This run uses the ASAP7 PDK with modified .lib files. The gates' delay, capacitance and power values were changed, so the results differ from those of the original ASAP7. The other PDK files (.lef, .gds, wire RC) are unchanged.

===== src/rtl/uart_rx.sv =====
// ============================================================================
//  Module   : uart_rx
//  Purpose  : UART receiver, 8 data bits, no parity, 1 stop bit, LSB first.
//  Revision : 1.0
// ============================================================================
`default_nettype none

module uart_rx #(
  parameter int CLKS_PER_BIT = 217
) (
  input  logic       i_Clock,
  input  logic       i_Reset,
  input  logic       i_RX_Serial,
  output logic       o_RX_DV,
  output logic [7:0] o_RX_Byte,
  output logic       o_RX_Active,
  output logic       o_RX_Framing_Err
);

  localparam logic [9:0] HALF_C = 10'((CLKS_PER_BIT - 1) / 2);
  localparam logic [9:0] LAST_C = 10'(CLKS_PER_BIT - 1);

  typedef enum logic [2:0] {
    S_IDLE    = 3'd0,
    S_START   = 3'd1,
    S_DATA    = 3'd2,
    S_STOP    = 3'd3,
    S_CLEANUP = 3'd4
  } state_e;

  state_e     state_q, state_d;
  logic [9:0] cnt_q, cnt_d;
  logic [2:0] idx_q, idx_d;
  logic [7:0] shift_q, shift_d;
  logic [7:0] byte_q, byte_d;
  logic       dv_q, dv_d;
  logic       act_q, act_d;
  logic       ferr_q, ferr_d;
  logic       sync1_q, rx_q;

  always_ff @(posedge i_Clock) begin
    if (i_Reset) begin
      state_q <= S_IDLE;
      cnt_q   <= '0;
      idx_q   <= '0;
      shift_q <= '0;
      byte_q  <= '0;
      dv_q    <= 1'b0;
      act_q   <= 1'b0;
      ferr_q  <= 1'b0;
      sync1_q <= 1'b1;
      rx_q    <= 1'b1;
    end else begin
      state_q <= state_d;
      cnt_q   <= cnt_d;
      idx_q   <= idx_d;
      shift_q <= shift_d;
      byte_q  <= byte_d;
      dv_q    <= dv_d;
      act_q   <= act_d;
      ferr_q  <= ferr_d;
      sync1_q <= i_RX_Serial;
      rx_q    <= sync1_q;
    end
  end

  // Strobes default low, so each lasts exactly the one clock after the stop sample.
  always_comb begin
    state_d = state_q;
    cnt_d   = cnt_q;
    idx_d   = idx_q;
    shift_d = shift_q;
    byte_d  = byte_q;
    dv_d    = 1'b0;
    ferr_d  = 1'b0;
    act_d   = act_q;
    case (state_q)
      S_IDLE: begin
        cnt_d = '0;
        idx_d = '0;
        act_d = 1'b0;
        if (!rx_q) begin
          state_d = S_START;
          act_d   = 1'b1;
        end
      end
      S_START: begin
        if (cnt_q < HALF_C) begin
          cnt_d = cnt_q + 10'd1;
        end else if (!rx_q) begin
          state_d = S_DATA;
          cnt_d   = '0;
        end else begin
          state_d = S_IDLE;
          cnt_d   = '0;
          act_d   = 1'b0;
        end
      end
      S_DATA: begin
        if (cnt_q < LAST_C) begin
          cnt_d = cnt_q + 10'd1;
        end else begin
          cnt_d          = '0;
          shift_d[idx_q] = rx_q;
          if (idx_q == 3'd7) begin
            idx_d   = '0;
            state_d = S_STOP;
          end else begin
            idx_d = idx_q + 3'd1;
          end
        end
      end
      S_STOP: begin
        if (cnt_q < LAST_C) begin
          cnt_d = cnt_q + 10'd1;
        end else begin
          if (rx_q) begin
            byte_d = shift_q;
            dv_d   = 1'b1;
          end else begin
            ferr_d = 1'b1;
          end
          cnt_d   = '0;
          state_d = S_CLEANUP;
        end
      end
      S_CLEANUP: begin
        // Wait for the line to go high so a held break cannot retrigger.
        if (rx_q) begin
          state_d = S_IDLE;
          act_d   = 1'b0;
        end
      end
      default: begin
        state_d = S_IDLE;
        act_d   = 1'b0;
      end
    endcase
  end

  assign o_RX_DV          = dv_q;
  assign o_RX_Byte        = byte_q;
  assign o_RX_Active      = act_q;
  assign o_RX_Framing_Err = ferr_q;

endmodule

`default_nettype wire


===== config.mk =====
export PLATFORM = asap7
export DESIGN_NAME = uart_rx
export DESIGN_NICKNAME = d
export VERILOG_FILES = /design/src/rtl/uart_rx.sv
export SDC_FILE = /design/constraint.sdc
export NUM_CORES = 1
export LEC_CHECK = 0
export ABC_AREA = 1
export BC_NLDM_LIB_FILES = /design/modified/asap7sc7p5t_AO_RVT_FF_nldm_211120.lib /design/modified/asap7sc7p5t_INVBUF_RVT_FF_nldm_220122.lib /design/modified/asap7sc7p5t_OA_RVT_FF_nldm_211120.lib /design/modified/asap7sc7p5t_SIMPLE_RVT_FF_nldm_211120.lib /design/modified/asap7sc7p5t_SEQ_RVT_FF_nldm_220123.lib
export BUFFER_PORTS_ARGS = -buffer_cell BUFx2_ASAP7_75t_R
export CAP_MARGIN = 10
export CORE_AREA = 1 1 8.5 8.7
export CORNER = BC
export DETAILED_ROUTE_END_ITERATION = 8
export DIE_AREA = 0 0 9.5 9.7
export MAX_ROUTING_LAYER = M5
export PLACE_DENSITY_LB_ADDON = 0.2
export RECOVER_POWER = 50
export REMOVE_ABC_BUFFERS = 1
export SYNTH_ARGS = -nofsm -noshare
export SYNTH_HDL_FRONTEND = slang
export SYNTH_SLANG_ARGS = --single-unit

===== constraint.sdc =====
# times in ps, capacitances in fF
create_clock -name i_Clock -period 259 [get_ports i_Clock]
set_input_delay 77.7 -clock i_Clock [delete_from_list [all_inputs] [get_ports i_Clock]]
set_output_delay 77.7 -clock i_Clock [all_outputs]
set_load 5 [all_outputs]

===== asap7_excerpts/config.mk =====
# Excerpt of asap7/config.mk
# A value set with ?= is a default, which the design's own settings replace.
export DONT_USE_CELLS          = *x1p*_ASAP7* *xp*_ASAP7*
export DONT_USE_CELLS          += SDF* ICG*
export IO_PLACER_H             ?= M4
export IO_PLACER_V             ?= M5
export MIN_ROUTING_LAYER       ?= M2
export MIN_CLK_ROUTING_LAYER   ?= M4
export MAX_ROUTING_LAYER       ?= M7

===== asap7_excerpts/tech.lef =====
# Excerpt of asap7/lef/asap7_tech_1x_201209.lef
LAYER M2
  TYPE ROUTING ;
  DIRECTION HORIZONTAL ;
  WIDTH 0.018 ;
  PITCH 0.045 0.036 ;
END M2
LAYER M3
  TYPE ROUTING ;
  DIRECTION VERTICAL ;
  PITCH 0.036 ;
  WIDTH 0.018 ;
END M3
LAYER M4
  TYPE ROUTING ;
  DIRECTION HORIZONTAL ;
  PITCH 0.048 ;
  WIDTH 0.024 ;
END M4
LAYER M5
  TYPE ROUTING ;
  DIRECTION VERTICAL ;
  PITCH 0.048 ;
  WIDTH 0.024 ;
END M5
LAYER M6
  TYPE ROUTING ;
  DIRECTION HORIZONTAL ;
  PITCH 0.064 ;
  WIDTH 0.032 ;
END M6
LAYER M7
  TYPE ROUTING ;
  DIRECTION VERTICAL ;
  PITCH 0.064 ;
  WIDTH 0.032 ;
  TYPE ROUTING ;
  DIRECTION VERTICAL ;
END M7
# Excerpt of asap7/lef/asap7sc7p5t_28_R_1x_220121a.lef
SITE asap7sc7p5t
  CLASS CORE ;
  SIZE 0.054 BY 0.270 ;
END asap7sc7p5t

===== asap7_excerpts/setRC.tcl =====
# Excerpt of asap7/setRC.tcl
# kohm/um and fF/um, for estimates until the routed wires are extracted.
set_layer_rc -layer M2 -resistance 4.62311E-02 -capacitance 1.84542E-01
set_layer_rc -layer M3 -resistance 3.63251E-02 -capacitance 1.53955E-01
set_layer_rc -layer M4 -resistance 2.03083E-02 -capacitance 1.89434E-01
set_layer_rc -layer M5 -resistance 1.93005E-02 -capacitance 1.71593E-01
set_layer_rc -layer M6 -resistance 1.18619E-02 -capacitance 1.76146E-01
set_layer_rc -layer M7 -resistance 1.25311E-02 -capacitance 1.47030E-01
set_wire_rc -signal -resistance 3.23151E-02 -capacitance 1.73323E-01
set_wire_rc -clock -resistance 5.13971E-02 -capacitance 1.44549E-01

===== asap7_excerpts/modified/cells.lib =====
/* modified .lib: these are not the original PDK's values */
/* Excerpt of the modified library that the flow read. It holds, for a selection of cell families,
   the type with the most total area after synthesis of the first run. Some cells of the worst setup
   path after synthesis of the first run are included. Some of that path's arcs have their delay
   table, with only the index points near the path's slews and loads. The other tables are samples,
   cut to their first index points. All files have the units and conditions of the first. Other
   cells, attributes and tables are omitted. */
/* /design/modified/asap7sc7p5t_AO_RVT_FF_nldm_211120.lib (modified) */
library (asap7sc7p5t_AO_RVT_FF_nldm_211120) {
  delay_model : table_lookup;
  capacitive_load_unit (1,ff);
  leakage_power_unit : "1pW";
  time_unit : "1ps";
  voltage_unit : "1V";
  nom_voltage : 0.77;
  lu_table_template (delay_template_7x7_x1) {
    variable_1 : input_net_transition;
    variable_2 : total_output_net_capacitance;
  }
  power_lut_template (power_template_7x7_x1) {
    variable_1 : input_transition_time;
    variable_2 : total_output_net_capacitance;
  }
  cell (AOI21x1_ASAP7_75t_R) {
    area : 0.11664;
    leakage_power () {
      value : 76.753;
    }
    pin (Y) {
      direction : output;
      function : "(!A1 * !B) + (!A2 * !B)";
      timing () {
        related_pin : "A1";
        timing_sense : negative_unate;
        timing_type : combinational;
        cell_rise (delay_template_7x7_x1) {
          index_1 ("5, 10, 20");
          index_2 ("0.36, 0.72, 1.44");
          values ( \
            "3.99865, 4.69293, 6.01576", \
            "4.62859, 5.40041, 6.74616", \
            "5.49046, 6.37917, 7.96583" \
          );
        }
      }
      internal_power () {
        related_pin : "B";
        when : "(!A1 * !A2)";
        rise_power (power_template_7x7_x1) {
          index_1 ("5, 10, 20");
          index_2 ("0.36, 0.72");
          values ( \
            "0.19488, 0.197749", \
            "0.1916, 0.193192", \
            "0.194147, 0.194717" \
          );
        }
      }
    }
    pin (A1) {
      direction : input;
      capacitance : 1.42576;
    }
    pin (A2) {
      direction : input;
      capacitance : 1.25324;
    }
    pin (B) {
      direction : input;
      capacitance : 1.42786;
    }
  }
}
/* /design/modified/asap7sc7p5t_INVBUF_RVT_FF_nldm_220122.lib (modified) */
library (asap7sc7p5t_INVBUF_RVT_FF_nldm_211120) {
  lu_table_template (delay_template_7x7_x1) {
    variable_1 : input_net_transition;
    variable_2 : total_output_net_capacitance;
  }
  cell (BUFx2_ASAP7_75t_R) {
    area : 0.0729;
    pin (Y) {
      direction : output;
      function : "A";
      timing () {
        related_pin : "A";
        timing_sense : positive_unate;
        timing_type : combinational;
        cell_rise (delay_template_7x7_x1) {
          index_1 ("5, 10");
          index_2 ("2.88, 5.76, 11.52, 23.04");
          values ( \
            "16.3575, 20.7867, 29.1675, 45.6427", \
            "18.0165, 22.4483, 30.8276, 47.2984" \
          );
        }
      }
    }
    pin (A) {
      direction : input;
      capacitance : 0.779007;
    }
  }
  cell (BUFx6f_ASAP7_75t_R) {
    area : 0.1458;
    leakage_power () {
      value : 169.605;
    }
    pin (Y) {
      direction : output;
      function : "A";
    }
    pin (A) {
      direction : input;
      capacitance : 1.79977;
    }
  }
  cell (INVx1_ASAP7_75t_R) {
    area : 0.04374;
    leakage_power () {
      value : 20.222;
    }
    pin (Y) {
      direction : output;
      function : "!A";
      timing () {
        related_pin : "A";
        timing_sense : negative_unate;
        timing_type : combinational;
        cell_rise (delay_template_7x7_x1) {
          index_1 ("5, 10");
          index_2 ("0.72, 1.44, 2.88");
          values ( \
            "3.4492, 4.76071, 7.32886", \
            "4.43076, 5.87751, 8.43409" \
          );
        }
      }
    }
    pin (A) {
      direction : input;
      capacitance : 0.64953;
    }
  }
}
/* /design/modified/asap7sc7p5t_OA_RVT_FF_nldm_211120.lib (modified) */
library (asap7sc7p5t_OA_RVT_FF_nldm_211120) {
  lu_table_template (delay_template_7x7_x1) {
    variable_1 : input_net_transition;
    variable_2 : total_output_net_capacitance;
  }
  cell (OAI21x1_ASAP7_75t_R) {
    area : 0.11664;
    leakage_power () {
      value : 45.7873;
    }
    pin (Y) {
      direction : output;
      function : "(!A1 * !A2) + (!B)";
      timing () {
        related_pin : "A1";
        timing_sense : negative_unate;
        timing_type : combinational;
        cell_rise (delay_template_7x7_x1) {
          index_1 ("5, 10");
          index_2 ("0.72, 1.44");
          values ( \
            "7.77658, 9.73084", \
            "9.31211, 11.2357" \
          );
        }
      }
    }
    pin (A1) {
      direction : input;
      capacitance : 1.33835;
    }
    pin (A2) {
      direction : input;
      capacitance : 1.16523;
    }
    pin (B) {
      direction : input;
      capacitance : 1.4892;
    }
  }
}
/* /design/modified/asap7sc7p5t_SIMPLE_RVT_FF_nldm_211120.lib (modified) */
library (asap7sc7p5t_SIMPLE_RVT_FF_nldm_250407) {
  lu_table_template (delay_template_7x7) {
    variable_1 : input_net_transition;
    variable_2 : total_output_net_capacitance;
  }
  power_lut_template (power_template_7x7) {
    variable_1 : input_transition_time;
    variable_2 : total_output_net_capacitance;
  }
  cell (AND2x2_ASAP7_75t_R) {
    area : 0.08748;
    pin (Y) {
      direction : output;
      function : "(A * B)";
      timing () {
        related_pin : "A";
        timing_sense : positive_unate;
        timing_type : combinational;
        cell_rise (delay_template_7x7) {
          index_1 ("5, 10");
          index_2 ("1.44, 2.88");
          values ( \
            "10.2619, 12.019", \
            "10.9468, 12.7023" \
          );
        }
      }
    }
    pin (A) {
      direction : input;
      capacitance : 0.554216;
    }
    pin (B) {
      direction : input;
      capacitance : 0.565471;
    }
  }
  cell (AND3x1_ASAP7_75t_R) {
    area : 0.08748;
    cell_leakage_power : 64.4823;
    leakage_power () {
      value : 64.4823;
    }
    pin (Y) {
      direction : output;
      function : "(A * B * C)";
      timing () {
        related_pin : "B";
        timing_sense : positive_unate;
        timing_type : combinational;
        cell_rise (delay_template_7x7) {
          index_1 ("20, 40");
          index_2 ("0.72, 1.44");
          values ( \
            "13.7055, 15.5335", \
            "15.5956, 17.473" \
          );
        }
      }
    }
    pin (A) {
      direction : input;
      capacitance : 0.640256;
    }
    pin (B) {
      direction : input;
      capacitance : 0.600198;
    }
    pin (C) {
      direction : input;
      capacitance : 0.632509;
    }
  }
  cell (NAND2x1_ASAP7_75t_R) {
    area : 0.08748;
    cell_leakage_power : 48.195;
    leakage_power () {
      value : 48.195;
    }
    pin (Y) {
      direction : output;
      function : "(!A) + (!B)";
      timing () {
        related_pin : "A";
        timing_sense : negative_unate;
        timing_type : combinational;
        cell_rise (delay_template_7x7) {
          index_1 ("5, 10, 20");
          index_2 ("0.72, 1.44");
          values ( \
            "5.73866, 7.22033", \
            "6.95155, 8.44207", \
            "9.09778, 10.8713" \
          );
        }
      }
    }
    pin (A) {
      direction : input;
      capacitance : 1.53215;
    }
    pin (B) {
      direction : input;
      capacitance : 1.53438;
    }
  }
  cell (NOR2x1_ASAP7_75t_R) {
    area : 0.08748;
    cell_leakage_power : 27.5237;
    leakage_power () {
      value : 27.5237;
    }
    pin (Y) {
      direction : output;
      function : "(!A * !B)";
      timing () {
        related_pin : "A";
        timing_sense : negative_unate;
        timing_type : combinational;
        cell_rise (delay_template_7x7) {
          index_1 ("5, 10, 20");
          index_2 ("0.72, 1.44, 2.88");
          values ( \
            "4.25595, 5.44087, 7.75843", \
            "5.02041, 6.24315, 8.57231", \
            "6.00528, 7.46313, 10.0512" \
          );
        }
      }
      internal_power () {
        related_pin : "B";
        rise_power (power_template_7x7) {
          index_1 ("5, 10, 20");
          index_2 ("0.72, 1.44");
          values ( \
            "0.576949, 0.590283", \
            "0.562125, 0.573182", \
            "0.559505, 0.565116" \
          );
        }
      }
    }
    pin (A) {
      direction : input;
      capacitance : 1.43806;
    }
    pin (B) {
      direction : input;
      capacitance : 1.45753;
    }
  }
  cell (XOR2x2_ASAP7_75t_R) {
    area : 0.16038;
    cell_leakage_power : 82.0144;
    leakage_power () {
      value : 82.0144;
    }
    pin (Y) {
      direction : output;
      function : "(A * !B) + (!A * B)";
      timing () {
        related_pin : "A";
        timing_sense : non_unate;
        timing_type : combinational;
        cell_rise (delay_template_7x7) {
          index_1 ("5, 10");
          index_2 ("1.44, 2.88");
          values ( \
            "25.3486, 28.1855", \
            "26.9587, 29.8002" \
          );
        }
      }
    }
    pin (A) {
      direction : input;
      capacitance : 1.20495;
    }
    pin (B) {
      direction : input;
      capacitance : 1.30891;
    }
  }
}
/* /design/modified/asap7sc7p5t_SEQ_RVT_FF_nldm_220123.lib (modified) */
library (asap7sc7p5t_SEQ_RVT_FF_nldm_220123) {
  lu_table_template (delay_template_7x7) {
    variable_1 : input_net_transition;
    variable_2 : total_output_net_capacitance;
  }
  power_lut_template (passive_power_template_7x1) {
    variable_1 : input_transition_time;
  }
  cell (DFFHQNx1_ASAP7_75t_R) {
    area : 0.2916;
    leakage_power () {
      value : 146.177;
    }
    pin (QN) {
      direction : output;
      function : "IQN";
      timing () {
        related_pin : "CLK";
        timing_sense : non_unate;
        timing_type : rising_edge;
        cell_rise (delay_template_7x7) {
          index_1 ("5, 10, 20");
          index_2 ("0.72, 1.44");
          values ( \
            "25.3162, 27.8147", \
            "26.4959, 28.9645", \
            "28.4188, 30.9188" \
          );
        }
      }
    }
    pin (CLK) {
      direction : input;
      capacitance : 0.683833;
      internal_power () {
        when : "(!D * !QN)";
        fall_power (passive_power_template_7x1) {
          index_1 ("5, 10");
          values ( \
            "0.540154, 0.535794" \
          );
        }
      }
    }
    pin (D) {
      direction : input;
      capacitance : 0.813968;
    }
    ff (IQN,IQNN) {
      clocked_on : "CLK";
      next_state : "!D";
    }
  }
}

(results with the modified .lib)
==> The excerpt's cells in the synthesized netlist of the first run <==
{ "synth_cells_by_type": {"columns": ["cell_type", "count", "area_um2"], "rows": [
  ["DFFHQNx1", 35, 10.206],
  ["AOI21x1", 27, 3.149],
  ["NOR2x1", 30, 2.624],
  ["INVx1", 41, 1.793],
  ["AND3x1", 17, 1.487],
  ["AND2x2", 14, 1.225],
  ["NAND2x1", 7, 0.612],
  ["XOR2x2", 2, 0.321],
  ["BUFx6f", 2, 0.292],
  ["OAI21x1", 2, 0.233],
  ["BUFx2", 3, 0.219],
  ["other types (16)", 42, 4.899],
  ["all cells", 222, 27.060]
]} }

==> Slew, load and delay along the worst setup path after synthesis of the first run <==
No wires, ideal clock.
{ "synth_path_start": {"path_kind": "in2reg", "input_arrival_ps": 77.7} }
{ "synth_path_arcs": {"columns": ["cell_type", "arc", "edge_in_out", "input_transition_ps", "load_cap_fF", "arc_delay_ps"], "rows": [
  ["INVx1", "A to Y", "fall to rise", 0.0, 1.34, 3.5],
  ["BUFx2", "A to Y", "rise to rise", 5.9, 6.90, 22.7],
  ["AND3x1", "B to Y", "rise to rise", 25.2, 0.55, 13.8],
  ["AND2x2", "A to Y", "rise to rise", 6.0, 0.81, 9.6]
]} }
{ "synth_path_end": {"t_arrival_ps": 127.3, "required_ps": 247.8, "slack_ps": 120.5} }

(results with the modified .lib)
==> metrics.md, run 1 <==
| Metric | Value |
|---|---|
| DR pass1 iterations | 3 |
| Relative slew slack | 74.4% |
| Largest net degree at the start of global routing | 20 |
| Iter 0 DRT Violations | 15 |
| Die height | approximately 9.7 um |
| CTS tree | done |
| Slowest stage delay, CP | 35 ps |
| Worst-path fanout max | 2 |
| Most numerous cell in the Yosys netlist | INVx1 |
| Total global routing overflow | 0 |
| Register bit total from synthesis | 35 |
| M4 routed WL | approximately 20 um |
| First-pass GRT wire length | around 670 um |
| CP Data Arrival Time | 109 ps |
| Worst path buffer plus inverter count | 2 |
| Synth warn | 1 |
| Synth area leader | DFFHQNx1 |
| ANT cells | 0 |
| Fin. max-slew vios | 0 |
| Core area | about 56 um2 |
| Critical path type | flop to primary output |
| Worst flop-to-flop path endpoint | idx_q[2] |
| Chip width | 9.50 um |
| Number of I/O port buffers | 13 |
| Post-Route Skew | 4.26 ps |
| Final wirelength | 373 um |
| M3 WL | approximately 170 um |
| Placement row count | 28 |
| WL/cell | 1.27 um |
| CTS H-tree depth | 2 |
| Syn Std Cell Area | 27.1 um2 |
| Worst Setup End Kind | primary output |
| F_max | 5360 MHz |
| Period utilization | 72.0% |
| Syn Inst Count | 222 |
| Syn-to-layout area delta | 10.4% |
| Clock Pin Slew Worst Setup and Hold Paths | 36 ps |
| CTS sink count | 35 |
| Overall power | 0.526 mW |
| Outcome | completed |
| Syn Area/Cell | about 0.12 um2 |
| RSZ-0062 raised after global routing | false |
| Share of layout cells above drive strength 1 | between 20% and 30% |
| R2r setup slk | 114 ps |
| All-layer global routing usage | between 7 and 8% |
| Final setup TNS | 0 ps |
| Crit path max-delay cell type | DFFHQNx1 |
| HPWL after detailed placement | roughly 290 um |
| Crit path depth | 2 |
| Slew @ Worst Pin | approximately 82 ps |
| Worst Setup SP | o_RX_Byte[3] |
| CP required | 181 ps |
| Top delay family on crit path | flip-flops |
| Worst skew pair latency | 47 ps |
| Top cell type's share of synthesized area | 37.7% |
| Synth top area cells | DFFHQNx1, AOI21x1, NOR2x1 |
| Setup violators final | 0 |
| Hold_buf cts | 0 |
| Clock Path Buffers | 2 |
| Peak supply drop | 4.08 mV |
| Synth cell types | 27 |
| # Max-Cap Violations | 0 |
| Hold Crit Class | flop to flop |
| FFs w/ async S/R, synth | 0% |
| DR vias | 1609 |
| DIE AREA | just over 90 um2 |
| GP Congestion | 0.508 |
| Static leakage | 15.0 nW |
| Drt via density | 5.47 |
| Final min period | 186 ps |
| CP cell instances | INVx1 -> BUFx2 |
| Initial Utilization | 48.0% |
| Worst flop-to-flop path startpoint | state_q[2] |
| FF-to-FF path depth | 7 |
| Seq/Total Area, Yosys | 37.7% |
| Final hold violation count | 0 |
| Top cells by count, synth | INVx1, DFFHQNx1, NOR2x1 |
| # DRC | 0 |
| Net count, final | 240 |
| Antenna Violating Nets Remaining | 0 |
| CTS buffer count | 5 |
| Power Dens Cells | 17600 nW/um2 |
| Post-CTS setup buffers | 0 |
| Vias in the first global route | 1587 |
| WL M2 | 177 um |
| CP Capture Point | o_RX_Byte[3] |
| Resize count post-CTS | 0 |
| Root Driver | BUFx2 |
| Synth Flop Type | DFFHQNx1 |
| I/O pin count | 14 |
| CP Launch Type | flop |
==> report_power, final <==
group	leakage, nW	switching, mW	internal (mW)	total [mW]
combinational	9.03	0.127	0.0564	0.184
clock	0.434	0.0964	0.0706	0.167
sequential	5.54	0.0129	0.162	0.175
total	15.0	0.237	0.289	0.526
==> worst min-delay path by stage <==
| stage | start | endpoint | slack [ps] | cells past startpoint |
|---|---|---|---|---|
| global route | sync1_q | rx_q | 27 | 1 |
| floorplan | sync1_q | rx_q | 24 | 1 |
| CTS | sync1_q | rx_q | 25 | 1 |
| global placement | sync1_q | rx_q | 25 | 1 |
| finish | sync1_q | rx_q | 25 | 1 |
| detailed placement | sync1_q | rx_q | 24 | 1 |
==> logic make-up (layout without fill, tap and decap cells) <==
group	count (synthesis)	in the layout	synth area share (%)
simple gates	83	83	29.7
buf+inv	51	67	9.91
xor+xnor	3	3	1.78
compound gates	50	50	20.9
flops	35	35	37.7
==> layout by cell type, fill, tap and decap left out <==
master,n
XNOR2x2,1
BUFx2,19
AO21x1,16
AOI21x1,27
INVx4,2
AND3x1,18
NAND3x1,2
AND4x1,3
INVx2,2
NAND2x1,7
AOI211x1,3
AND2x2,14
AND3x4,1
AND3x2,1
AND2x4,3
NOR2x1,30
INVx1,43
NOR3x1,3
XOR2x2,2
NOR2x2,1
OA21x2,1
DFFHQNx1,35
AO31x2,1
BUFx16f,1
OAI21x1,2
==> registers in the layout, indices dropped and copies added (netlist names) <==
register and count:
cnt_q 8, idx_q 3, o_RX_Active 1, o_RX_Byte 8, o_RX_DV 1, o_RX_Framing_Err 1, rx_q 1, shift_q 8
state_q 3, sync1_q 1
==> per-stage QoR <==
stage | utilization [%] | instances | hold WS, ps | instance area (um2) | setup slack (ps)
detailed placement | 51.7 | 286 | 24.2 | 29.1 | 68.5
CTS | 53.2 | 294 | 25.1 | 30.0 | 71.4
global placement | 51.7 | 286 | 24.8 | 29.1 | 69.4
finish | 53.0 | 294 | 25.0 | 29.9 | 72.5
floorplan | - | 216 | 24.0 | 26.5 | 132
global route | 53.0 | 294 | 26.8 | 29.9 | 66.4
==> cell type report <==
class                      instances  area, um2
multi-input combinational        136       14.2
fill                             324       26.5
timing repair buffer              14       1.02
clock inverter                     2      0.175
clock buffer                       6      0.685
tap                               56       1.63
inverter                          45       2.00
sequential                        35       10.2
==> layer usage <==
metal | share of wire [%] | GRT usage [%]
M6 | 0 | -
M4 | 5.4 | 2.12
M2 | 47 | 13.6
M3 | 45 | 10.0
M7 | 0 | -
M5 | 1.6 | 1.75
(Power assumes the default switching activity.)
==> run 2: changes to the inputs <==
==> constraint.sdc (replaced) <==
# times in ps, capacitances in fF
create_clock -name i_Clock -period 150 [get_ports i_Clock]
set_input_delay 45 -clock i_Clock [delete_from_list [all_inputs] [get_ports i_Clock]]
set_output_delay 45 -clock i_Clock [all_outputs]
set_load 5 [all_outputs]
(results with the modified .lib)
==> metrics.md, run 2 (synthesized netlist as in run 1, its figures left out) <==
| Metric | Value |
|---|---|
| Fin. max-slew vios | 0 (unchanged) |
| # Max-Cap Violations | 0 (unchanged) |
| First-pass GRT wire length | 673 um (unchanged) |
| CP Launch Type | flop (unchanged) |
| Die height | 9.70 um (unchanged) |
| Relative slew slack | 84.7% (was 74.4%) |
| Peak supply drop | 7.28 mV (was 4.08 mV) |
| Share of layout cells above drive strength 1 | 25.1% (was 20.6%) |
| All-layer global routing usage | 7.27% (was 7.28%) |
| Antenna Violating Nets Remaining | 0 (unchanged) |
| WL M2 | 178 um (was 177 um) |
| Final hold violation count | 0 (unchanged) |
| Worst Setup End Kind | primary output (unchanged) |
| CTS sink count | 35 (unchanged) |
| CP Data Arrival Time | 104 ps (was 109 ps) |
| Post-route cell area | 31.2 um2 (was 29.9 um2) |
| RSZ-0062 raised after global routing | true (was false) |
| Power Dens Cells | 29100 nW/um2 (was 17600 nW/um2) |
| CTS buffer count | 5 (unchanged) |
| Placed cell areas | 29.5 um2 (was 29.1 um2) |
| Commonest non-fill, non-tap cell in the layout | INVx1 (unchanged) |
| M4 routed WL | 20 um (unchanged) |
| Iter 0 DRT Violations | 26 (was 15) |
| CTS H-tree depth | 2 (unchanged) |
| M3 WL | 181 um (was 169 um) |
| Critical path type | flop to primary output (unchanged) |
| Vias in the first global route | 1590 (was 1587) |
| Final setup TNS | 0 ps (unchanged) |
| Period utilization | about 100% |
| Slew @ Worst Pin | 49.1 ps (was 81.8 ps) |
| Placed insts | 289 (was 286) |
| Net count, final | 253 (was 240) |
| # DRC | 0 (unchanged) |
| Drt via density | 5.51 (was 5.47) |
| Core area | 56.3 um2 (unchanged) |
| HPWL after detailed placement | 297 um (was 290 um) |
| GP Congestion | 0.519 (was 0.508) |
| Setup violators final | 0 (unchanged) |
| Hold Crit Class | input port to flop (was flop to flop) |
| DR pass1 iterations | 2 (was 3) |
| Syn-to-layout area delta | 15.1% (was 10.4%) |
| DIE AREA | 92.2 um2 (unchanged) |
| Number of I/O port buffers | 13 (unchanged) |
| CTS tree | done (unchanged) |
| Worst skew pair latency | 48 ps (was 47 ps) |
| Fin Hold WS | 4.75 ps (was 25.0 ps) |
| Clock Pin Slew Worst Setup and Hold Paths | 36 ps (about the same) |
| DR vias | 1691 (was 1609) |
| I/O pin count | 14 (unchanged) |
| Final wirelength | 387 um (was 373 um) |
| Initial Utilization | 48.0% (unchanged) |
| Final min period | between 100 and 150 ps |
| Final core occ | 55.3% (was 53.0%) |
| Most frequent cells in the layout | INVx1, DFFHQNx1, NOR2x1 (unchanged) |
| # fillers | 328 (was 324) |
| WL/cell | 1.26 um (was 1.27 um) |
| Post-Route Skew | 5.22 ps (was 4.26 ps) |
| F_max | 6690 MHz |
| Hold_buf cts | 0 (unchanged) |
| Outcome | completed (unchanged) |
| Placement row count | 28 (unchanged) |
| Total global routing overflow | 0 (unchanged) |
| CP required | 105 ps (was 181 ps) |
| Worst-path fanout max | 2 (unchanged) |
| Root Driver | BUFx2 (unchanged) |
| Largest net degree at the start of global routing | 17 (was 20) |
| Static leakage | 16.4 nW (was 15.0 nW) |
| Final Non-Filler Cells | 307 (was 294) |
| ANT cells | 0 (unchanged) |
| Chip width | 9.50 um (unchanged) |
| Clock Path Buffers | 2 (unchanged) |
==> run 2: cell count changes in the layout (fill, tap and decap cells not counted) <==
cell	before	now
AND3x2	1	2
AND3x4	1	0
BUFx2	19	8
BUFx3	0	23
BUFx6f	0	1
INVx1	43	42
INVx3	0	1
==> run 2: where the power goes <==
group	switching, mW	leakage (nW)	internal, mW	total, mW
combinational	0.222	10.5	0.0969	0.319
clock	0.164	0.434	0.122	0.286
sequential	0.0213	5.54	0.280	0.301
==> run 2: layout make-up <==
class / count / area, um2 / share of cell area, %
Clock buffer: 6 / 0.685 / 2.20
Clock inverter: 2 / 0.175 / 0.562
Inverter: 45 / 2.03 / 6.50
Multi-Input combinational cell: 136 / 14.1 / 45.1
Sequential cell: 35 / 10.2 / 32.8
Tap cell: 56 / 1.63 / 5.24
Timing Repair Buffer: 27 / 2.38 / 7.63
==> run 2: repair_timing <==
action	CTS	global route
setup buffers	9	1
resized for setup	9	2
endpoints found under the setup margin	9	11
cloned	0	0
pin swaps	0	0
endpoints found under the hold margin	0	0
==> run 2: metrics by stage <==
step / power (mW) / worst slack [ps]
floorplan: 0.606 / 22.6
global placement: 0.639 / 18.5
detailed placement: 0.640 / 17.5
CTS: 0.923 / -0.381
global route: 0.938 / -5.33
finish: 0.906 / 0.562
==> run 2: path summary, 6_finish.rpt <==
| check | start | to | slack (ps) | depth (start not counted) |
|---|---|---|---|---|
| setup / recovery | o_RX_Byte[6] | o_RX_Byte[6] | 0.6 | 2 |
| hold / removal | i_RX_Serial | sync1_q | 5 | 3 |
| setup reg to reg | state_q[2] | idx_q[2] | 7 | 7 |
| hold reg to reg | sync1_q | rx_q | 25 | 1 |
==> run 2: layer usage <==
layer  track usage (%)  share of wire (%)
M5                1.62                1.8
M3                10.4                 47
M7                   -                  0
M2                13.3                 46
M4                2.03                5.2
M6                   -                  0
==> run 2: worst max-delay path, cell delays in order (launching register included) <==
cell and delay, ps:
DFFHQNx1 35, INVx1 5, BUFx3 17
==> run 3: changes to the inputs <==
--- a/config.mk
+++ b/config.mk
@@ -9,10 +9,10 @@
 export BC_NLDM_LIB_FILES = /design/modified/asap7sc7p5t_AO_RVT_FF_nldm_211120.lib /design/modified/asap7sc7p5t_INVBUF_RVT_FF_nldm_220122.lib /design/modified/asap7sc7p5t_OA_RVT_FF_nldm_211120.lib /design/modified/asap7sc7p5t_SIMPLE_RVT_FF_nldm_211120.lib /design/modified/asap7sc7p5t_SEQ_RVT_FF_nldm_220123.lib
 export BUFFER_PORTS_ARGS = -buffer_cell BUFx2_ASAP7_75t_R
 export CAP_MARGIN = 10
-export CORE_AREA = 1 1 8.5 8.7
+export CORE_AREA = 1.2 1.2 8.7 8.9
 export CORNER = BC
 export DETAILED_ROUTE_END_ITERATION = 8
-export DIE_AREA = 0 0 9.5 9.7
+export DIE_AREA = 0 0 9.9 10.1
 export MAX_ROUTING_LAYER = M5
 export PLACE_DENSITY_LB_ADDON = 0.2
 export RECOVER_POWER = 50
(results with the modified .lib)
==> metrics.md, run 3 (synthesized netlist as in run 1, its figures left out) <==
| Metric | Value |
|---|---|
| CTS sink count | 35 (unchanged) |
| Final min period | 149 ps (about the same) |
| Peak supply drop | 8.64 mV (was 7.28 mV) |
| Slew @ Worst Pin | 47.8 ps (was 49.1 ps) |
| Setup violators final | 0 (unchanged) |
| Fin. max-slew vios | 0 (unchanged) |
| Int Pwr | 0.438 mW (was 0.499 mW) |
| Largest net degree at the start of global routing | 17 (unchanged) |
| Most frequent cells in the layout | INVx1, DFFHQNx1, NOR2x1 (unchanged) |
| Drt via density | 5.51 (about the same) |
| Clock network power share | 26.5% (was 31.5%) |
| Initial Utilization | 49.8% (was 48.0%) |
| WL M2 | 190 um (was 178 um) |
| Placement row count | 27 (was 28) |
| Period utilization | 99.7% (was 99.6%) |
| Antenna Violating Nets Remaining | 0 (unchanged) |
| HPWL after detailed placement | 305 um (was 297 um) |
| Final hold violation count | 0 (unchanged) |
| F_max | 6690 MHz (about the same) |
| Iter 0 DRT Violations | 38 (was 26) |
| CP cell instances | INVx1 -> BUFx3 (unchanged) |
| CTS buffer count | 5 (unchanged) |
| CTS tree | done (unchanged) |
| Crit path max-delay cell type | DFFHQNx1 (unchanged) |
| Total global routing overflow | 0 (unchanged) |
| Overall power | 0.841 mW (was 0.906 mW) |
| M3 WL | 173 um (was 181 um) |
| Commonest non-fill, non-tap cell in the layout | INVx1 (unchanged) |
| FF-to-FF path depth | 7 (unchanged) |
| P_sw | 0.403 mW (was 0.407 mW) |
| Worst Setup End Kind | primary output (unchanged) |
| Post-Route Skew | 4.38 ps (was 5.22 ps) |
| Root Driver | BUFx2 (unchanged) |
| All-layer global routing usage | 6.73% (was 7.27%) |
| Power Dens Cells | 27100 nW/um2 (was 29100 nW/um2) |
| RSZ-0062 raised after global routing | true (unchanged) |
| Outcome | completed (unchanged) |
| Hold path endpoint | sync1_q (unchanged) |
| # Max-Cap Violations | 0 (unchanged) |
| Critical path type | flop to primary output (unchanged) |
| Worst-path fanout max | 2 (unchanged) |
| Comb power frac | 37.7% (was 35.2%) |
| Vias in the first global route | 1538 (was 1590) |
| Final Non-Filler Cells | 304 (was 307) |
| Flop pwr share | 35.8% (was 33.3%) |
| Worst hold start | i_RX_Serial (unchanged) |
| First-pass GRT wire length | 668 um (was 673 um) |
| Number of I/O port buffers | 13 (unchanged) |
| Final worst slack | 0.516 ps (was 0.562 ps) |
| Chip width | 9.90 um (was 9.50 um) |
| Share of layout cells above drive strength 1 | 24.4% (was 25.1%) |
| DR pass1 iterations | 2 (unchanged) |
| CP Launch Type | flop (unchanged) |
| Worst flop-to-flop path startpoint | state_q[2] (unchanged) |
| Worst skew pair latency | 47 ps (was 48 ps) |
| Hold Crit Class | input port to flop (unchanged) |
| Core area | 54.3 um2 (was 56.3 um2) |
| Net count, final | 252 (was 253) |
| Die height | 10.1 um (was 9.70 um) |
| Static leakage | 16.1 nW (was 16.4 nW) |
| M4 routed WL | 17 um (was 20 um) |
| CTS H-tree depth | 2 (unchanged) |
| DIE AREA | 100 um2 (was 92.2 um2) |
| WL/cell | 1.27 um (was 1.26 um) |
| # DRC | 0 (unchanged) |
| Switch share | 47.9% (was 44.9%) |
| Pre-CTS setup slack | 17.6 ps (was 17.5 ps) |
| CP required | 105 ps (about the same) |
| Syn-to-layout area delta | 14.5% (was 15.1%) |
| CP Data Arrival Time | 104 ps (about the same) |
| Hold Crit Depth | 3 (unchanged) |
| DR vias | 1676 (was 1691) |
| Relative slew slack | 85.1% (was 84.7%) |
| I/O pin count | 14 (unchanged) |
| Final wirelength | 387 um (unchanged) |
| GP Congestion | 0.529 (was 0.519) |
| Clock Path Buffers | 2 (unchanged) |
| Clock Pin Slew Worst Setup and Hold Paths | 35 ps (was 36 ps) |
| Placed insts | 287 (was 289) |
| Worst flop-to-flop path endpoint | idx_q[2] (unchanged) |
| Slowest stage delay, CP | 35 ps (about the same) |
| R2r setup slk | 7 ps (about the same) |
| ANT cells | 0 (unchanged) |
[run 3: cell count changes in the layout (fill, tap and decap cells not counted), sizes merged]
cell,delta
BUF,-2
CKINVDC,+1
[run 3: metal layers]
layer	GRT usage (%)	part of all wire (%)	up-vias
M1	-	-	753
M2	12.5	49	872
M3	9.57	45	44
M4	1.81	4.4	7
M5	1.28	1.6	0
M6	-	0	0
M7	-	0	-
[run 3: what timing repair did]
action | in CTS | in global routing
setup buffers | 8 | 1
endpoints found under the setup margin | 9 | 11
resized for setup | 9 | 2
hold buffers | 0 | 0
[run 3: per-stage QoR]
| step | utilization [%] | hold WS (ps) | TNS [ps] | area [um2] |
|---|---|---|---|---|
| after floorplan | - | 24.0 | 0 | 26.5 |
| after global placement | 54.1 | 24.2 | 0 | 29.4 |
| after detailed placement | 54.1 | 24.3 | 0 | 29.4 |
| after CTS | 57.2 | 4.49 | -2.21 | 31.1 |
| after global routing | 57.0 | 2.41 | -30.7 | 31.0 |
| final | 57.0 | 5.54 | 0 | 31.0 |
[run 3: critical path, delay by kind of cell, from the launching register on]
family                 cells  cell delay, ps
flip-flops                 1              35
buffers and inverters      2              22
[run 3: worst max-delay path by stage]
stage | endpoint | cells after the start | startpoint | slack [ps]
global route | o_RX_Byte[6] | 2 | o_RX_Byte[6] | -4
detailed placement | cnt_q[5] | 6 | state_q[2] | 18
CTS | o_RX_Byte[6] | 2 | o_RX_Byte[6] | -2
floorplan | cnt_q[5] | 6 | state_q[2] | 23
global placement | cnt_q[6] | 6 | state_q[2] | 19
finish | o_RX_Byte[6] | 2 | o_RX_Byte[6] | 0.5
[run 3: area by class of cell]
cell class | count | area [um2]
clock buffer | 5 | 0.365
clock inverter | 3 | 0.481
fill | 298 | 23.3
inverter | 45 | 2.03
multi-input combinational | 136 | 14.0
sequential | 35 | 10.2
tap | 54 | 1.57
timing repair buffer | 26 | 2.29
[run 3: power groups by stage]
stage / Combinational, mW / Sequential [mW] / Clock, mW
final: 0.317 / 0.301 / 0.223
after global routing: 0.334 / 0.303 / 0.237
after CTS: 0.325 / 0.306 / 0.228
after detailed placement: 0.323 / 0.316 / 0
after global placement: 0.323 / 0.316 / 0
after floorplan: 0.291 / 0.315 / 0
